File: src/rtl/uart_crc_receiver.sv
// uart_crc_receiver
// Receives the 26-bit CRC-16 UART frame: start(0), data[7:0] LSB-first,
// crc[15:0] LSB-first, stop(1). Recomputes CRC-16 (MSB-first, non-reflected,
// preset CRC_INIT, no final XOR) over the data byte. Presents one result per
// frame with a 1-cycle rx_valid strobe.
//
// Back-to-back frames: CHECK+DONE can outlast the half stop bit that remains
// after the stop sample, so the next start edge may arrive before the FSM is
// back in IDLE. A falling edge seen during CHECK/DONE is remembered together
// with its age. IDLE then enters START with the baud counter already advanced
// by that age, which keeps the mid-bit sampling grid aligned to the real edge.
// Edges seen before the stop sample (low stop bit, line held low) are never
// remembered, so a held-low line still needs a fresh high-to-low transition.
module uart_crc_receiver #(
    parameter int          CLK_FREQ  = 50000000,
    parameter int          BAUD_RATE = 9600,
    parameter logic [15:0] CRC_POLY  = 16'h1021,
    parameter logic [15:0] CRC_INIT  = 16'hFFFF
) (
    input  logic        clk,
    input  logic        reset,
    input  logic        rx_in,
    output logic [7:0]  data_out,
    output logic [15:0] crc_rx,
    output logic [15:0] crc_calc,
    output logic        crc_ok,
    output logic        frame_err,
    output logic        rx_valid,
    output logic        rx_busy,
    output logic [7:0]  crc_err_count
);

    localparam int          BAUD_DIV  = CLK_FREQ / BAUD_RATE;
    localparam logic [15:0] DIV_LAST  = 16'(BAUD_DIV - 1);
    localparam logic [15:0] HALF_LAST = 16'(BAUD_DIV / 2 - 1);

    typedef enum logic [2:0] {
        S_IDLE  = 3'd0,
        S_START = 3'd1,
        S_DATA  = 3'd2,
        S_STOP  = 3'd3,
        S_CHECK = 3'd4,
        S_DONE  = 3'd5
    } state_t;

    // One CRC-16 step for a single message bit, MSB-first.
    function automatic logic [15:0] crc_step(input logic [15:0] crc, input logic bit_in);
        logic fb;
        fb = crc[15] ^ bit_in;
        return {crc[14:0], 1'b0} ^ (fb ? CRC_POLY : 16'h0000);
    endfunction

    state_t      state_q, state_d;
    logic        sync1_q, sync2_q, rx_prev_q;
    logic [15:0] cnt_q, cnt_d;
    logic [4:0]  idx_q, idx_d;
    logic [23:0] shift_q, shift_d;
    logic [15:0] crc_q, crc_d;
    logic        ferr_q, ferr_d;
    logic        pend_q, pend_d;
    logic [15:0] pend_cnt_q, pend_cnt_d;
    logic [7:0]  data_out_q, data_out_d;
    logic [15:0] crc_rx_q, crc_rx_d;
    logic [15:0] crc_calc_q, crc_calc_d;
    logic        crc_ok_q, crc_ok_d;
    logic        frame_err_q, frame_err_d;
    logic        rx_valid_q, rx_valid_d;
    logic        rx_busy_q;
    logic [7:0]  err_cnt_q, err_cnt_d;

    logic rx_s;
    logic fall_s;
    logic match_s;

    assign rx_s    = sync2_q;
    assign fall_s  = rx_prev_q & ~rx_s;
    assign match_s = (crc_q == crc_rx_q) && !ferr_q;

    // Two-flop synchroniser for the asynchronous line plus edge-detect history.
    always_ff @(posedge clk or posedge reset) begin
        if (reset) begin
            sync1_q   <= 1'b1;
            sync2_q   <= 1'b1;
            rx_prev_q <= 1'b1;
        end else begin
            sync1_q   <= rx_in;
            sync2_q   <= sync1_q;
            rx_prev_q <= sync2_q;
        end
    end

    // State, datapath and registered outputs.
    always_ff @(posedge clk or posedge reset) begin
        if (reset) begin
            state_q     <= S_IDLE;
            cnt_q       <= 16'd0;
            idx_q       <= 5'd0;
            shift_q     <= 24'd0;
            crc_q       <= 16'd0;
            ferr_q      <= 1'b0;
            pend_q      <= 1'b0;
            pend_cnt_q  <= 16'd0;
            data_out_q  <= 8'd0;
            crc_rx_q    <= 16'd0;
            crc_calc_q  <= 16'd0;
            crc_ok_q    <= 1'b0;
            frame_err_q <= 1'b0;
            rx_valid_q  <= 1'b0;
            rx_busy_q   <= 1'b0;
            err_cnt_q   <= 8'd0;
        end else begin
            state_q     <= state_d;
            cnt_q       <= cnt_d;
            idx_q       <= idx_d;
            shift_q     <= shift_d;
            crc_q       <= crc_d;
            ferr_q      <= ferr_d;
            pend_q      <= pend_d;
            pend_cnt_q  <= pend_cnt_d;
            data_out_q  <= data_out_d;
            crc_rx_q    <= crc_rx_d;
            crc_calc_q  <= crc_calc_d;
            crc_ok_q    <= crc_ok_d;
            frame_err_q <= frame_err_d;
            rx_valid_q  <= rx_valid_d;
            rx_busy_q   <= (state_d != S_IDLE);
            err_cnt_q   <= err_cnt_d;
        end
    end

    // Next-state and datapath decisions for the frame FSM.
    always_comb begin
        state_d     = state_q;
        cnt_d       = cnt_q;
        idx_d       = idx_q;
        shift_d     = shift_q;
        crc_d       = crc_q;
        ferr_d      = ferr_q;
        pend_d      = pend_q;
        pend_cnt_d  = pend_q ? (pend_cnt_q + 16'd1) : pend_cnt_q;
        data_out_d  = data_out_q;
        crc_rx_d    = crc_rx_q;
        crc_calc_d  = crc_calc_q;
        crc_ok_d    = crc_ok_q;
        frame_err_d = frame_err_q;
        rx_valid_d  = 1'b0;
        err_cnt_d   = err_cnt_q;

        case (state_q)
            S_IDLE: begin
                pend_d = 1'b0;
                if (fall_s) begin
                    state_d = S_START;
                    cnt_d   = 16'd0;
                end else if (pend_q && !rx_s) begin
                    // Resume an edge caught during CHECK/DONE at its true age.
                    state_d = S_START;
                    cnt_d   = pend_cnt_q + 16'd1;
                end else begin
                    state_d = S_IDLE;
                end
            end
            S_START: begin
                if (cnt_q >= HALF_LAST) begin
                    if (rx_s) begin
                        state_d = S_IDLE;
                        cnt_d   = 16'd0;
                    end else begin
                        state_d = S_DATA;
                        // Carry any late-entry overshoot so data samples stay mid-bit.
                        cnt_d   = cnt_q - HALF_LAST;
                        idx_d   = 5'd0;
                    end
                end else begin
                    cnt_d = cnt_q + 16'd1;
                end
            end
            S_DATA: begin
                if (cnt_q >= DIV_LAST) begin
                    shift_d = {rx_s, shift_q[23:1]};
                    cnt_d   = 16'd0;
                    idx_d   = idx_q + 5'd1;
                    if (idx_q == 5'd23) begin
                        state_d = S_STOP;
                    end else begin
                        state_d = S_DATA;
                    end
                end else begin
                    cnt_d = cnt_q + 16'd1;
                end
            end
            S_STOP: begin
                if (cnt_q >= DIV_LAST) begin
                    ferr_d     = ~rx_s;
                    data_out_d = shift_q[7:0];
                    crc_rx_d   = shift_q[23:8];
                    crc_d      = CRC_INIT;
                    idx_d      = 5'd0;
                    cnt_d      = 16'd0;
                    state_d    = S_CHECK;
                end else begin
                    cnt_d = cnt_q + 16'd1;
                end
            end
            S_CHECK: begin
                crc_d = crc_step(crc_q, data_out_q[3'd7 - idx_q[2:0]]);
                idx_d = idx_q + 5'd1;
                if (idx_q == 5'd7) begin
                    state_d = S_DONE;
                end else begin
                    state_d = S_CHECK;
                end
                if (fall_s) begin
                    pend_d     = 1'b1;
                    pend_cnt_d = 16'd0;
                end else begin
                    pend_d = pend_q;
                end
            end
            S_DONE: begin
                crc_calc_d  = crc_q;
                crc_ok_d    = match_s;
                frame_err_d = ferr_q;
                rx_valid_d  = 1'b1;
                if (!match_s && (err_cnt_q != 8'hFF)) begin
                    err_cnt_d = err_cnt_q + 8'd1;
                end else begin
                    err_cnt_d = err_cnt_q;
                end
                if (fall_s) begin
                    pend_d     = 1'b1;
                    pend_cnt_d = 16'd0;
                end else begin
                    pend_d = pend_q;
                end
                state_d = S_IDLE;
            end
            default: begin
                state_d = S_IDLE;
                pend_d  = 1'b0;
            end
        endcase
    end

    assign data_out      = data_out_q;
    assign crc_rx        = crc_rx_q;
    assign crc_calc      = crc_calc_q;
    assign crc_ok        = crc_ok_q;
    assign frame_err     = frame_err_q;
    assign rx_valid      = rx_valid_q;
    assign rx_busy       = rx_busy_q;
    assign crc_err_count = err_cnt_q;

endmodule

File: config.mk
export PLATFORM = asap7
export DESIGN_NAME = uart_crc_receiver
export DESIGN_NICKNAME = d
export VERILOG_FILES = /design/src/rtl/uart_crc_receiver.sv
export SDC_FILE = /design/constraint.sdc
export NUM_CORES = 1
export LEC_CHECK = 0
export ABC_AREA = 1
export BUFFER_PORTS_ARGS = -buffer_cell BUFx2_ASAP7_75t_R
export CORE_MARGIN = 0.75
export CORE_UTILIZATION = 60
export CORNER = BC
export DETAILED_ROUTE_END_ITERATION = 10
export PLACE_DENSITY = 0.81
export SLEW_MARGIN = 20
export SYNTH_ARGS = -nofsm -noshare
export SYNTH_HDL_FRONTEND = slang
export SYNTH_SLANG_ARGS = --single-unit
File: constraint.sdc
# times in ps, capacitances in fF
create_clock -name clk -period 1058 [get_ports clk]
set_input_delay 105.8 -clock clk [delete_from_list [all_inputs] [get_ports clk]]
set_output_delay 105.8 -clock clk [all_outputs]
set_load 1 [all_outputs]
File: asap7_excerpts/config.mk
# Excerpt of asap7/config.mk
# The design's config.mk overrides what is set with ?=.
export DONT_USE_CELLS          = *x1p*_ASAP7* *xp*_ASAP7*
export DONT_USE_CELLS          += SDF* ICG*
export PLACE_DENSITY ?= 0.60
export MIN_ROUTING_LAYER       ?= M2
export MIN_CLK_ROUTING_LAYER   ?= M4
export MAX_ROUTING_LAYER       ?= M7
File: asap7_excerpts/tech.lef
# Excerpt of asap7/lef/asap7_tech_1x_201209.lef
LAYER M2
  TYPE ROUTING ;
  DIRECTION HORIZONTAL ;
  WIDTH 0.018 ;
  PITCH 0.045 0.036 ;
END M2
LAYER M3
  TYPE ROUTING ;
  DIRECTION VERTICAL ;
  PITCH 0.036 ;
  WIDTH 0.018 ;
END M3
LAYER M4
  TYPE ROUTING ;
  DIRECTION HORIZONTAL ;
  PITCH 0.048 ;
  WIDTH 0.024 ;
END M4
LAYER M5
  TYPE ROUTING ;
  DIRECTION VERTICAL ;
  PITCH 0.048 ;
  WIDTH 0.024 ;
END M5
LAYER M6
  TYPE ROUTING ;
  DIRECTION HORIZONTAL ;
  PITCH 0.064 ;
  WIDTH 0.032 ;
END M6
LAYER M7
  TYPE ROUTING ;
  DIRECTION VERTICAL ;
  PITCH 0.064 ;
  WIDTH 0.032 ;
  TYPE ROUTING ;
  DIRECTION VERTICAL ;
END M7
# Excerpt of asap7/lef/asap7sc7p5t_28_R_1x_220121a.lef
SITE asap7sc7p5t
  CLASS CORE ;
  SIZE 0.054 BY 0.270 ;
END asap7sc7p5t
File: asap7_excerpts/setRC.tcl
# Excerpt of asap7/setRC.tcl
# Resistance in kohm and capacitance in fF, per um of wire. Final timing uses extracted values instead.
set_layer_rc -layer M2 -resistance 4.62311E-02 -capacitance 1.84542E-01
set_layer_rc -layer M3 -resistance 3.63251E-02 -capacitance 1.53955E-01
set_layer_rc -layer M4 -resistance 2.03083E-02 -capacitance 1.89434E-01
set_layer_rc -layer M5 -resistance 1.93005E-02 -capacitance 1.71593E-01
set_layer_rc -layer M6 -resistance 1.18619E-02 -capacitance 1.76146E-01
set_layer_rc -layer M7 -resistance 1.25311E-02 -capacitance 1.47030E-01
set_wire_rc -signal -resistance 3.23151E-02 -capacitance 1.73323E-01
set_wire_rc -clock -resistance 5.13971E-02 -capacitance 1.44549E-01
File: asap7_excerpts/cells.lib
/* An excerpt, not the whole library; the values are those that the flow read. Cells: for some kinds
   of gate, the type with the most total area after synthesis of the first run. It also covers part
   of the worst setup path after layout of the first run. Delay tables are given for some arcs of
   that path. Of an arc's conditions, only those that set its delay on the path are kept. The other
   tables are samples, cut to their first index points. All files have the units and conditions of
   the first. Other cells, attributes and tables are omitted. */
/* asap7/lib/NLDM/asap7sc7p5t_AO_RVT_FF_nldm_211120.lib.gz */
library (asap7sc7p5t_AO_RVT_FF_nldm_211120) {
  delay_model : table_lookup;
  capacitive_load_unit (1,ff);
  leakage_power_unit : "1pW";
  time_unit : "1ps";
  voltage_unit : "1V";
  input_threshold_pct_fall : 50;
  input_threshold_pct_rise : 50;
  nom_temperature : 0;
  nom_voltage : 0.77;
  output_threshold_pct_fall : 50;
  output_threshold_pct_rise : 50;
  slew_lower_threshold_pct_fall : 10;
  slew_lower_threshold_pct_rise : 10;
  slew_upper_threshold_pct_fall : 90;
  slew_upper_threshold_pct_rise : 90;
  operating_conditions (PVT_0P77V_0C) {
    process : 1;
    temperature : 0;
    voltage : 0.77;
  }
  lu_table_template (delay_template_7x7_x1) {
    variable_1 : input_net_transition;
    variable_2 : total_output_net_capacitance;
  }
  cell (AO21x1_ASAP7_75t_R) {
    area : 0.08748;
    leakage_power () {
      value : 82.0151;
    }
    pin (Y) {
      direction : output;
      function : "(A1 * A2) + (B)";
      max_capacitance : 46.08;
    }
    pin (A1) {
      direction : input;
      capacitance : 0.620008;
      rise_capacitance : 0.620008;
      fall_capacitance : 0.611597;
    }
    pin (A2) {
      direction : input;
      capacitance : 0.634173;
      rise_capacitance : 0.634173;
      fall_capacitance : 0.634001;
    }
    pin (B) {
      direction : input;
      capacitance : 0.634463;
      rise_capacitance : 0.626818;
      fall_capacitance : 0.634463;
    }
  }
  cell (AOI21x1_ASAP7_75t_R) {
    area : 0.11664;
    pin (Y) {
      direction : output;
      function : "(!A1 * !B) + (!A2 * !B)";
      max_capacitance : 23.04;
      timing () {
        related_pin : "B";
        timing_sense : negative_unate;
        timing_type : combinational;
        when : "(A1 * !A2)";
        cell_rise (delay_template_7x7_x1) {
          index_1 ("5, 10, 20, 40, 80, 160, 320");
          index_2 ("0.36, 0.72, 1.44, 2.88, 5.76, 11.52, 23.04");
          values ( \
            "6.58224, 7.57425, 9.47029, 13.229, 20.5693, 35.1955, 64.3612", \
            "8.05003, 9.04459, 10.9626, 14.6989, 22.0752, 36.696, 65.8836", \
            "10.1169, 11.4443, 13.8547, 17.8818, 25.2913, 39.8242, 68.9943", \
            "12.9424, 14.6526, 17.8209, 23.0963, 31.6689, 46.3363, 75.462", \
            "16.785, 19.029, 23.0274, 29.9133, 41.2563, 59.0409, 88.1461", \
            "22.3696, 25.2988, 30.3598, 39.3327, 54.1722, 77.5126, 113.554", \
            "30.5717, 34.2711, 40.972, 52.4448, 71.599, 102.22, 149.492" \
          );
        }
      }
    }
    pin (A1) {
      direction : input;
      capacitance : 1.23979;
      rise_capacitance : 1.22328;
      fall_capacitance : 1.23979;
    }
    pin (A2) {
      direction : input;
      capacitance : 1.08977;
      rise_capacitance : 1.08884;
      fall_capacitance : 1.08977;
    }
    pin (B) {
      direction : input;
      capacitance : 1.24162;
      rise_capacitance : 1.24162;
      fall_capacitance : 1.23913;
    }
  }
}
/* asap7/lib/NLDM/asap7sc7p5t_INVBUF_RVT_FF_nldm_220122.lib.gz */
library (asap7sc7p5t_INVBUF_RVT_FF_nldm_211120) {
  lu_table_template (delay_template_7x7_x1) {
    variable_1 : input_net_transition;
    variable_2 : total_output_net_capacitance;
  }
  cell (INVx2_ASAP7_75t_R) {
    area : 0.05832;
    pin (Y) {
      direction : output;
      function : "!A";
      max_capacitance : 92.16;
      timing () {
        related_pin : "A";
        timing_sense : negative_unate;
        timing_type : combinational;
        cell_fall (delay_template_7x7_x1) {
          index_1 ("5, 10, 20, 40, 80, 160, 320");
          index_2 ("1.44, 2.88, 5.76, 11.52, 23.04, 46.08, 92.16");
          values ( \
            "4.47426, 6.20442, 9.5891, 16.3103, 29.6125, 56.3383, 109.688", \
            "5.5889, 7.70026, 11.1566, 17.8942, 31.1912, 57.9566, 111.218", \
            "7.02784, 9.84565, 14.151, 21.0103, 34.3626, 60.9401, 114.352", \
            "8.81972, 12.6278, 18.3764, 26.9845, 40.8532, 67.3162, 120.692", \
            "10.8972, 15.9492, 23.5895, 35.3561, 52.8341, 80.2448, 133.61", \
            "13.0908, 19.7824, 30.0078, 45.5245, 69.041, 104.484, 160.105", \
            "14.6247, 23.7224, 37.5652, 58.4144, 90.0868, 136.842, 207.862" \
          );
        }
      }
    }
    pin (A) {
      direction : input;
      capacitance : 1.32045;
      rise_capacitance : 1.31949;
      fall_capacitance : 1.32045;
    }
  }
}
/* asap7/lib/NLDM/asap7sc7p5t_SIMPLE_RVT_FF_nldm_211120.lib.gz */
library (asap7sc7p5t_SIMPLE_RVT_FF_nldm_250407) {
  cell (NOR2x1_ASAP7_75t_R) {
    area : 0.08748;
    cell_leakage_power : 45.8729;
    leakage_power () {
      value : 45.8729;
    }
    pin (Y) {
      direction : output;
      function : "(!A * !B)";
      max_capacitance : 46.08;
    }
    pin (A) {
      direction : input;
      capacitance : 1.08944;
      rise_capacitance : 1.05275;
      fall_capacitance : 1.08944;
    }
    pin (B) {
      direction : input;
      capacitance : 1.10419;
      rise_capacitance : 1.10419;
      fall_capacitance : 1.10223;
    }
  }
}
/* asap7/lib/NLDM/asap7sc7p5t_SEQ_RVT_FF_nldm_220123.lib */
library (asap7sc7p5t_SEQ_RVT_FF_nldm_220123) {
  lu_table_template (delay_template_7x7) {
    variable_1 : input_net_transition;
    variable_2 : total_output_net_capacitance;
  }
  power_lut_template (passive_power_template_7x1) {
    variable_1 : input_transition_time;
  }
  cell (DFFASRHQNx1_ASAP7_75t_R) {
    area : 0.37908;
    leakage_power () {
      value : 190.671;
    }
    pin (QN) {
      direction : output;
      function : "IQN";
      max_capacitance : 46.08;
      timing () {
        related_pin : "CLK";
        timing_sense : non_unate;
        timing_type : rising_edge;
        cell_fall (delay_template_7x7) {
          index_1 ("5, 10, 20, 40, 80, 160, 320");
          index_2 ("0.72, 1.44, 2.88, 5.76, 11.52, 23.04, 46.08");
          values ( \
            "36.5224, 40.4407, 46.7566, 56.3899, 71.9257, 99.6584, 153.253", \
            "38.0546, 41.9779, 48.2945, 57.9249, 73.4601, 101.169, 154.744", \
            "40.8568, 44.7739, 51.0991, 60.73, 76.2625, 103.966, 157.508", \
            "45.0069, 48.9207, 55.2367, 64.8754, 80.4174, 108.155, 161.747", \
            "50.5199, 54.4289, 60.7485, 70.3828, 85.9414, 113.695, 167.257", \
            "57.7569, 61.6462, 67.9493, 77.5765, 93.1119, 120.851, 174.49", \
            "66.8251, 70.6945, 76.9778, 86.5942, 102.135, 129.85, 183.41" \
          );
        }
      }
    }
    pin (CLK) {
      direction : input;
      capacitance : 0.503152;
      rise_capacitance : 0.503152;
      fall_capacitance : 0.502958;
      internal_power () {
        when : "(!D * !RESETN * !SETN * !QN)";
        rise_power (passive_power_template_7x1) {
          index_1 ("5, 10, 20");
          values ( \
            "0.3345, 0.32966, 0.324972" \
          );
        }
      }
    }
    pin (D) {
      direction : input;
      capacitance : 0.623429;
      rise_capacitance : 0.623429;
      fall_capacitance : 0.620511;
    }
    pin (RESETN) {
      direction : input;
      capacitance : 0.802909;
      rise_capacitance : 0.802909;
      fall_capacitance : 0.800303;
    }
    pin (SETN) {
      direction : input;
      capacitance : 1.16446;
      rise_capacitance : 1.16211;
      fall_capacitance : 1.16446;
    }
    ff (IQN,IQNN) {
      clear : "!SETN";
      clocked_on : "CLK";
      next_state : "!D";
      preset : "!RESETN";
    }
  }
}
# ---- The excerpt's cells in the synthesized netlist of the first run
# cell count area_um2
set synth_cells_by_type {}
lappend synth_cells_by_type {DFFASRHQNx1 137 51.934}
lappend synth_cells_by_type {NOR2x1 107 9.360}
lappend synth_cells_by_type {AO21x1 84 7.348}
lappend synth_cells_by_type {AOI21x1 41 4.782}
lappend synth_cells_by_type {INVx2 6 0.350}
lappend synth_cells_by_type {{other types (26)} 443 40.489}
lappend synth_cells_by_type {total 818 114.263}

# ---- Worst setup path after layout of the first run, arc by arc
# Extracted parasitics: loads include the wires, and delays are computed at the effective capacitance, not at the whole load.
dict set report layout_path_start {
  path_type {register to register}
  launch_clk_at_ps 61.4
}
# cell pins edges wire_delay_in_ps input_transition_ps load_fF cell_delay_ps out_arrival_ps
set layout_path_arcs {}
lappend layout_path_arcs {DFFASRHQNx1 CLK->QN rise->fall 0.0 11.6 5.60 57.5 119.0}
lappend layout_path_arcs {INVx1 A->Y fall->rise 0.6 41.2 3.34 23.1 142.6}
lappend layout_path_arcs {NAND2x1 A->Y rise->fall 0.2 29.7 5.53 19.7 162.5}
lappend layout_path_arcs {INVx1 A->Y fall->rise 0.7 30.9 22.57 69.3 232.5}
lappend layout_path_arcs {AO21x1 B->Y rise->rise 0.6 144.4 3.81 32.6 265.6}
lappend layout_path_arcs {INVx2 A->Y rise->fall 0.2 26.8 19.75 29.0 294.8}
lappend layout_path_arcs {AND2x2 A->Y fall->fall 5.8 60.6 1.58 29.1 329.6}
lappend layout_path_arcs {AOI21x1 B->Y fall->rise 0.2 9.4 0.69 8.8 338.6}
dict set report layout_capture {
  t_arrival_ps 338.7
  required_time_ps 1103.6
  path_slack_ps 764.9
}

==> results of run 1 <==
[cells by family after synthesis]
| kind of cell | Yosys count | synth area share |
|---|---|---|
| simple gates | 245 | 0.198 |
| other cells | 1 | 0.000383 |
| xor+xnor | 48 | 0.0674 |
| flops | 137 | 0.455 |
| compound gates | 214 | 0.201 |
| buf+inv | 173 | 0.0786 |
[cells in the mapped netlist, types with 14 or more instances]
master	instances	share of area
DFFASRHQNx1	137	0.45
AND3x1	18	0.014
AOI21x1	41	0.042
OAI21x1	51	0.052
XOR2x2	31	0.044
AND2x2	32	0.024
AOI22x1	14	0.018
NOR2x1	107	0.082
AO21x1	84	0.064
BUFx2	22	0.014
INVx1	134	0.051
NAND2x1	56	0.043
XNOR2x2	17	0.024
[sequential cells by signal, summed over array words and instances, names as in the netlist]
register and cells:
state_q 3, crc_rx 16, rx_prev_q 1, frame_err 1, crc_ok 1, data_out 8
crc_q 16, ferr_q 1, crc_err_count 8, rx_s 1, idx_q 5, sync1_q 1
pend_cnt_q 16, pend_q 1, cnt_q 16, rx_valid 1, shift_q 24, rx_busy 1
crc_calc 16
[area by class of cell]
type | count | area share
clock buffers | 18 | 0.0264
clock inverters | 14 | 0.0172
inverters | 142 | 0.0490
multi-input cells | 507 | 0.409
flip-flops and latches | 137 | 0.398
well taps | 100 | 0.0224
tie cells | 137 | 0.0460
repair buffers | 56 | 0.0320
[power by group through the flow]
stage | logic, W | registers (W) | clock network (W)
6_report | 0.000437 | 0.000280 | 0.000191
3_5_place_dp | 0.000437 | 0.000283 | 0
3_3_place_gp | 0.000432 | 0.000283 | 0
5_1_grt | 0.000459 | 0.000284 | 0.000199
4_1_cts | 0.000438 | 0.000281 | 0.000192
2_1_floorplan | 0.000410 | 0.000271 | 0
[worst paths after layout]
| check | depth (start not counted) | end |
|---|---|---|
| max | 7 | crc_q[12]$_DFFE_PP0P_ |
| min | 1 | rx_s$_DFF_PP1_ |
| max reg2reg | 7 | crc_q[12]$_DFFE_PP0P_ |
| min reg2reg | 1 | rx_s$_DFF_PP1_ |
| max in group asynchronous | 3 | sync1_q$_DFF_PP1_ |
| min in group asynchronous | 2 | crc_err_count[4]$_DFFE_PP0P_ |
[through the flow]
step	cells	cell area (sq um)	util	hold WS, ps
after detailed placement	1079	125	0.671	33.4
after global placement	1079	125	0.671	33.0
after global routing	1111	130	0.701	31.6
after CTS	1111	130	0.701	31.6
after floorplan	954	120	-	30.8
final	1111	130	0.701	30.4
[metal layers]
metal,share of wire,global-route usage,vias up,wire [um]
M1,-,-,2808,-
M2,0.40,0.263,3993,746
M3,0.48,0.193,398,886
M4,0.098,0.0240,43,182
M5,0.020,0.0242,0,37
M6,0,0,0,0
M7,0,0,-,0
[worst reg2reg max path: stages, from the launching register on]
cell,delay (ps)
DFFASRHQNx1,58
INVx1,24
NAND2x1,20
INVx1,70
AO21x1,33
INVx2,29
AND2x2,35
AOI21x1,9
==> results.yml, run 1 <==
run_status:
  outcome: "complete, no violations"
cts:
  ctsHoldBuffers: 0
  cts-root-buf: "BUFx4"
  clock_tree.htree_level_count: 4
  max-clock-path-buffers: 2
  insertion_delay_ps: 63
  tritoncts: "done"
  cts_post_setup_buffers_inserted: 0
  cts_repair_resize_count: 0
  cts_buffers: 17
  clock_transition_at_the_registers_of_the_reported_paths_ps: 12
  tritoncts_num_sinks: 137
cells_and_area:
  drive_gt1_frac: 0.194
  finalNetCount: 1001
  antennaDiodeCount: 0
  area_growth_syn_to_layout_pct: 14.1
  seq_area_sq_um: 51.9
  fillCellCount: 974
  multi_input_area_sq_um: 53.3
  layout.cells.most_common_list: "DFFASRHQNx1, TIEHIx1, INVx1, NOR2x1, AO21x1"
critical_path:
  crit_arrival_ps: 339
  critPathLaunch: "state_q[2]$_DFF_PP0_"
  timing.critical_path.fanout_max: 17
  setup.worst_path.class: "reg -> reg"
  crit_family: "buffers and inverters"
  cp_num_buf_inv: 3
  cp_data_required_time_ps: 1104
  critical_path.cell_chain: "INVx1 -> NAND2x1 -> INVx1 -> AO21x1 -> INVx2 -> AND2x2 -> AOI21x1"
  cp-end-kind: "register"
  cp_slowest_cell: "INVx1"
  crit_path_start_kind: "register"
  reg2reg_setup_slack_ps: 765
  cpMostUsedCell: "INVx1"
  worst_flop_to_flop_path_startpoint: "state_q[2]$_DFF_PP0_"
  cpPeakStageDelay_ps: 69
sta:
  rsz0062_at_grt: "no"
  maximum_achievable_frequency_mhz: 3410
  layout_min_cycle_time_ps: 293
  maxSlewViolCount: 0
  timing.slew.headroom: 0.306
  worst_pin_slew_ps: 222
  final.period_utilization: 0.277
  total_of_endpoints_with_negative_setup_slack_in_the_final_report: 0
  final.setup.tns_ps: 0
  finalClockSkew_ps: 4.17
  layout_setup_ws_ps: 765
  hold_violations: 0
logic_synthesis:
  synth_seq_cells: 137
  synthArstFlopShare: 1.00
  yosys_warnings: 1
  synthesis.instances: 818
  postSynthAreaPerCell_sq_um: 0.140
  top_reg_cell_synth: "DFFASRHQNx1"
  synth.cell_area_sq_um: 114
  cell_variety_after_synth: 31
  seq_area_frac_synth: 0.455
global_routing:
  first_global_vias: 6448
  grt.total_usage: 0.102
  grt_first_pass_wirelength_um: 3070
  gr-total-overflow: 0
  grt_start_max_net_pins: 96
min_path:
  min-delay-start: "sync1_q$_DFF_PP1_"
  timing.hold.worst.class: "reg -> reg"
routing:
  vias_per_std_cell: 6.52
  totalWireLength_um: 1850
  final_antenna_net_count: 0
  dr_total_vias: 7242
  average_detailed_routed_wire_length_per_instance_um: 1.67
  first_iter_violations: 148
  dr.pass1.iters: 2
  drc: 0
pwr:
  pwr-share-seq: 0.309
  power.share.clock: 0.210
  power.switching_fraction: 0.438
  leakagePower_nw: 63.0
  internal-power_w: 0.000511
  power.share.combinational: 0.481
  switchingPower_w: 0.000398
  power.density_cell_area_nw_per_um2: 6970
  design_power_total_w: 0.000909
  power.ir.vdd_worst_mv: 1.91
floorplan:
  dieArea_sq_um: 234
  initial_utilization: 0.615
  floorplan.rows: 50
  floorplan.io_pins: 55
  core_area_sq_um: 186
  die_h_um: 15.3
  fp.dieW_um: 15.3
placed_design:
  port-buffer-count: 54
  place_ws_ps: 770
  dp.final_hpwl_um: 1360
  finalWeightedCongestion: 0.563
flow_run:
  max_cap_violations: 0
(Power assumes the default switching activity.)
==> inputs of run 2 (changes only) <==
clock period = 290 ps   (was 1058 ps; I/O delays follow)
==> run 2 against run 1 <==
Register-to-register slack got worse by 730 ps; worst setup slack got worse by 730 ps; worst hold slack got worse by 27 ps; utilization rose by 0.78 points; non-clock buffer count rose by 17; global-route usage rose by 0.18 points; flip-flop and latch count did not move; sequential power rose to 3.6 times the previous value; maximum frequency rose by 15%; clock-buffer cell count rose by 1; clock skew fell by 0.22 ps; power rose to 3.7 times the previous value; critical endpoint is now rx_busy$_DFF_PP0_.
==> results.yml, run 2 (same netlist as run 1, synthesis figures left out) <==
cells_and_area:
  drive_gt1_frac: 0.207
  finalNetCount: 1018
  finish.utilization: 0.709
  largest_register_ff_count: 24
  finish.cell_count_without_fillers: 1128
  layout.cells.most_common_list: "DFFASRHQNx1, TIEHIx1, INVx1, NOR2x1, AO21x1"
  area_growth_syn_to_layout_pct: 15.4
  antennaDiodeCount: 0
  max_flop_register: "shift_q"
sta:
  finalClockSkew_ps: 3.95
  maxSlewViolCount: 0
  total_of_endpoints_with_negative_setup_slack_in_the_final_report: 0
  final.period_utilization: 0.878
  rsz0062_at_grt: "no"
  maximum_achievable_frequency_mhz: 3930
  hold_violations: 0
  layout_min_cycle_time_ps: 255
  worst_pin_slew_ps: 135
  timing.slew.headroom: 0.579
  layout_setup_ws_ps: 35.3
  final.setup.tns_ps: 0
placed_design:
  place_ws_ps: 41.6
  finalWeightedCongestion: 0.561
  port-buffer-count: 54
  dpl.cell_count: 1090
  dp.final_hpwl_um: 1370
critical_path:
  worst-r2r-cell-count: 9
  reg2reg_setup_slack_ps: 35
  setup.worst_path.class: "reg -> reg"
  timing.critical_path.fanout_max: 9
  crit_arrival_ps: 301
  cp-end-kind: "register"
  cp_slowest_cell: "DFFASRHQNx1"
  cpPeakStageDelay_ps: 64
  cp_data_required_time_ps: 336
  crit_path_start_kind: "register"
  critical_path.cell_chain: "NOR2x1 -> NOR2x1 -> OAI21x1 -> INVx1 -> NAND3x1 -> OAI21x1 -> INVx3 -> NOR3x1 -> NAND3x1"
flow_run:
  max_cap_violations: 0
routing:
  dr_total_vias: 7286
  totalWireLength_um: 1840
  first_iter_violations: 120
  final_antenna_net_count: 0
  vias_per_std_cell: 6.46
  drc: 0
  dr.pass1.iters: 3
  average_detailed_routed_wire_length_per_instance_um: 1.63
cts:
  cts_repair_resize_count: 0
  insertion_delay_ps: 62
  tritoncts_num_sinks: 137
  cts_buffers: 17
  max-clock-path-buffers: 2
  cts_post_setup_buffers_inserted: 0
  clock_transition_at_the_registers_of_the_reported_paths_ps: 13
  clock_tree.htree_level_count: 4
  tritoncts: "done"
  cts-root-buf: "BUFx4"
run_status:
  outcome: "complete, no violations"
pwr:
  power.ir.vdd_worst_mv: 8.30
  design_power_total_w: 0.00334
  power.density_cell_area_nw_per_um2: 25400
  leakagePower_nw: 64.6
global_routing:
  first_global_vias: 6755
  grt_start_max_net_pins: 47
  m4_usage: 0.0249
  gr-max-usage-layer: "M2"
  grt.total_usage: 0.104
  gr-total-overflow: 0
  grt_first_pass_wirelength_um: 3150
  grt.m2_usage: 0.260
  groute.layer.m3.usage: 0.204
floorplan:
  die_h_um: 15.3
  floorplan.io_pins: 55
  fp.dieW_um: 15.3
  initial_utilization: 0.615
  core_area_sq_um: 186
  floorplan.rows: 50
  dieArea_sq_um: 234
min_path:
  timing.hold.worst.class: "in -> async"
run 2: cell types whose count changed in the layout (fill, tap and decap cells not counted), sizes merged:
cell	before	now
CKINVDC	4	3
BUF	74	92
run 2: critical path: cells and delay by family (launching register included):
| kind | cells | cell delay (ps) |
|---|---|---|
| AO/OA/AOI/OAI | 2 | 47 |
| buffers and inverters | 2 | 35 |
| flip-flops | 1 | 64 |
| AND/OR/NAND/NOR | 5 | 89 |
run 2: cell type report:
cell class                 instances  area (sq um)
timing repair buffer              73          5.63
fill                             997          54.1
sequential                       137          51.9
clock inverter                    13          1.90
multi-input combinational        507          53.3
tie                              137          5.99
clock buffer                      19          3.78
inverter                         142          6.39
tap                              100          2.92
run 2: what timing repair did:
action | CTS | global route
endpoints found under the hold margin | 41 | 0
endpoints found under the setup margin | 0 | 0
hold buffers | 6 | 0
run 2: path summary, 6_finish.rpt:
path	startpoint	to
worst min-delay path	reset	crc_err_count[4]$_DFFE_PP0P_
max in group asynchronous	reset	shift_q[21]$_DFFE_PP0P_
worst max register to register	cnt_q[5]$_DFFE_PP0P_	rx_busy$_DFF_PP0_
worst max-delay path	cnt_q[5]$_DFFE_PP0P_	rx_busy$_DFF_PP0_
worst min register to register	sync1_q$_DFF_PP1_	rx_s$_DFF_PP1_
min in group clk	rx_in	sync1_q$_DFF_PP1_
run 2: metal layers:
layer  share of wire  wire length (um)
M2              0.39               719
M3              0.49               904
M4             0.098               181
M5             0.021                38
M6                 0                 0
M7                 0                 0
run 2: through the flow:
step,hold WS (ps),cell area (sq um)
detailed placement,30.1,126
finish,3.13,132
floorplan,19.0,120
global route,6.24,132
CTS,8.70,132
global placement,30.0,126
run 2: power by group:
group / switching [W] / internal, W
clock: 0.000323 / 0.000396
combinational: 0.000913 / 0.000697
sequential: 0.000208 / 0.000805
total: 0.00145 / 0.00190
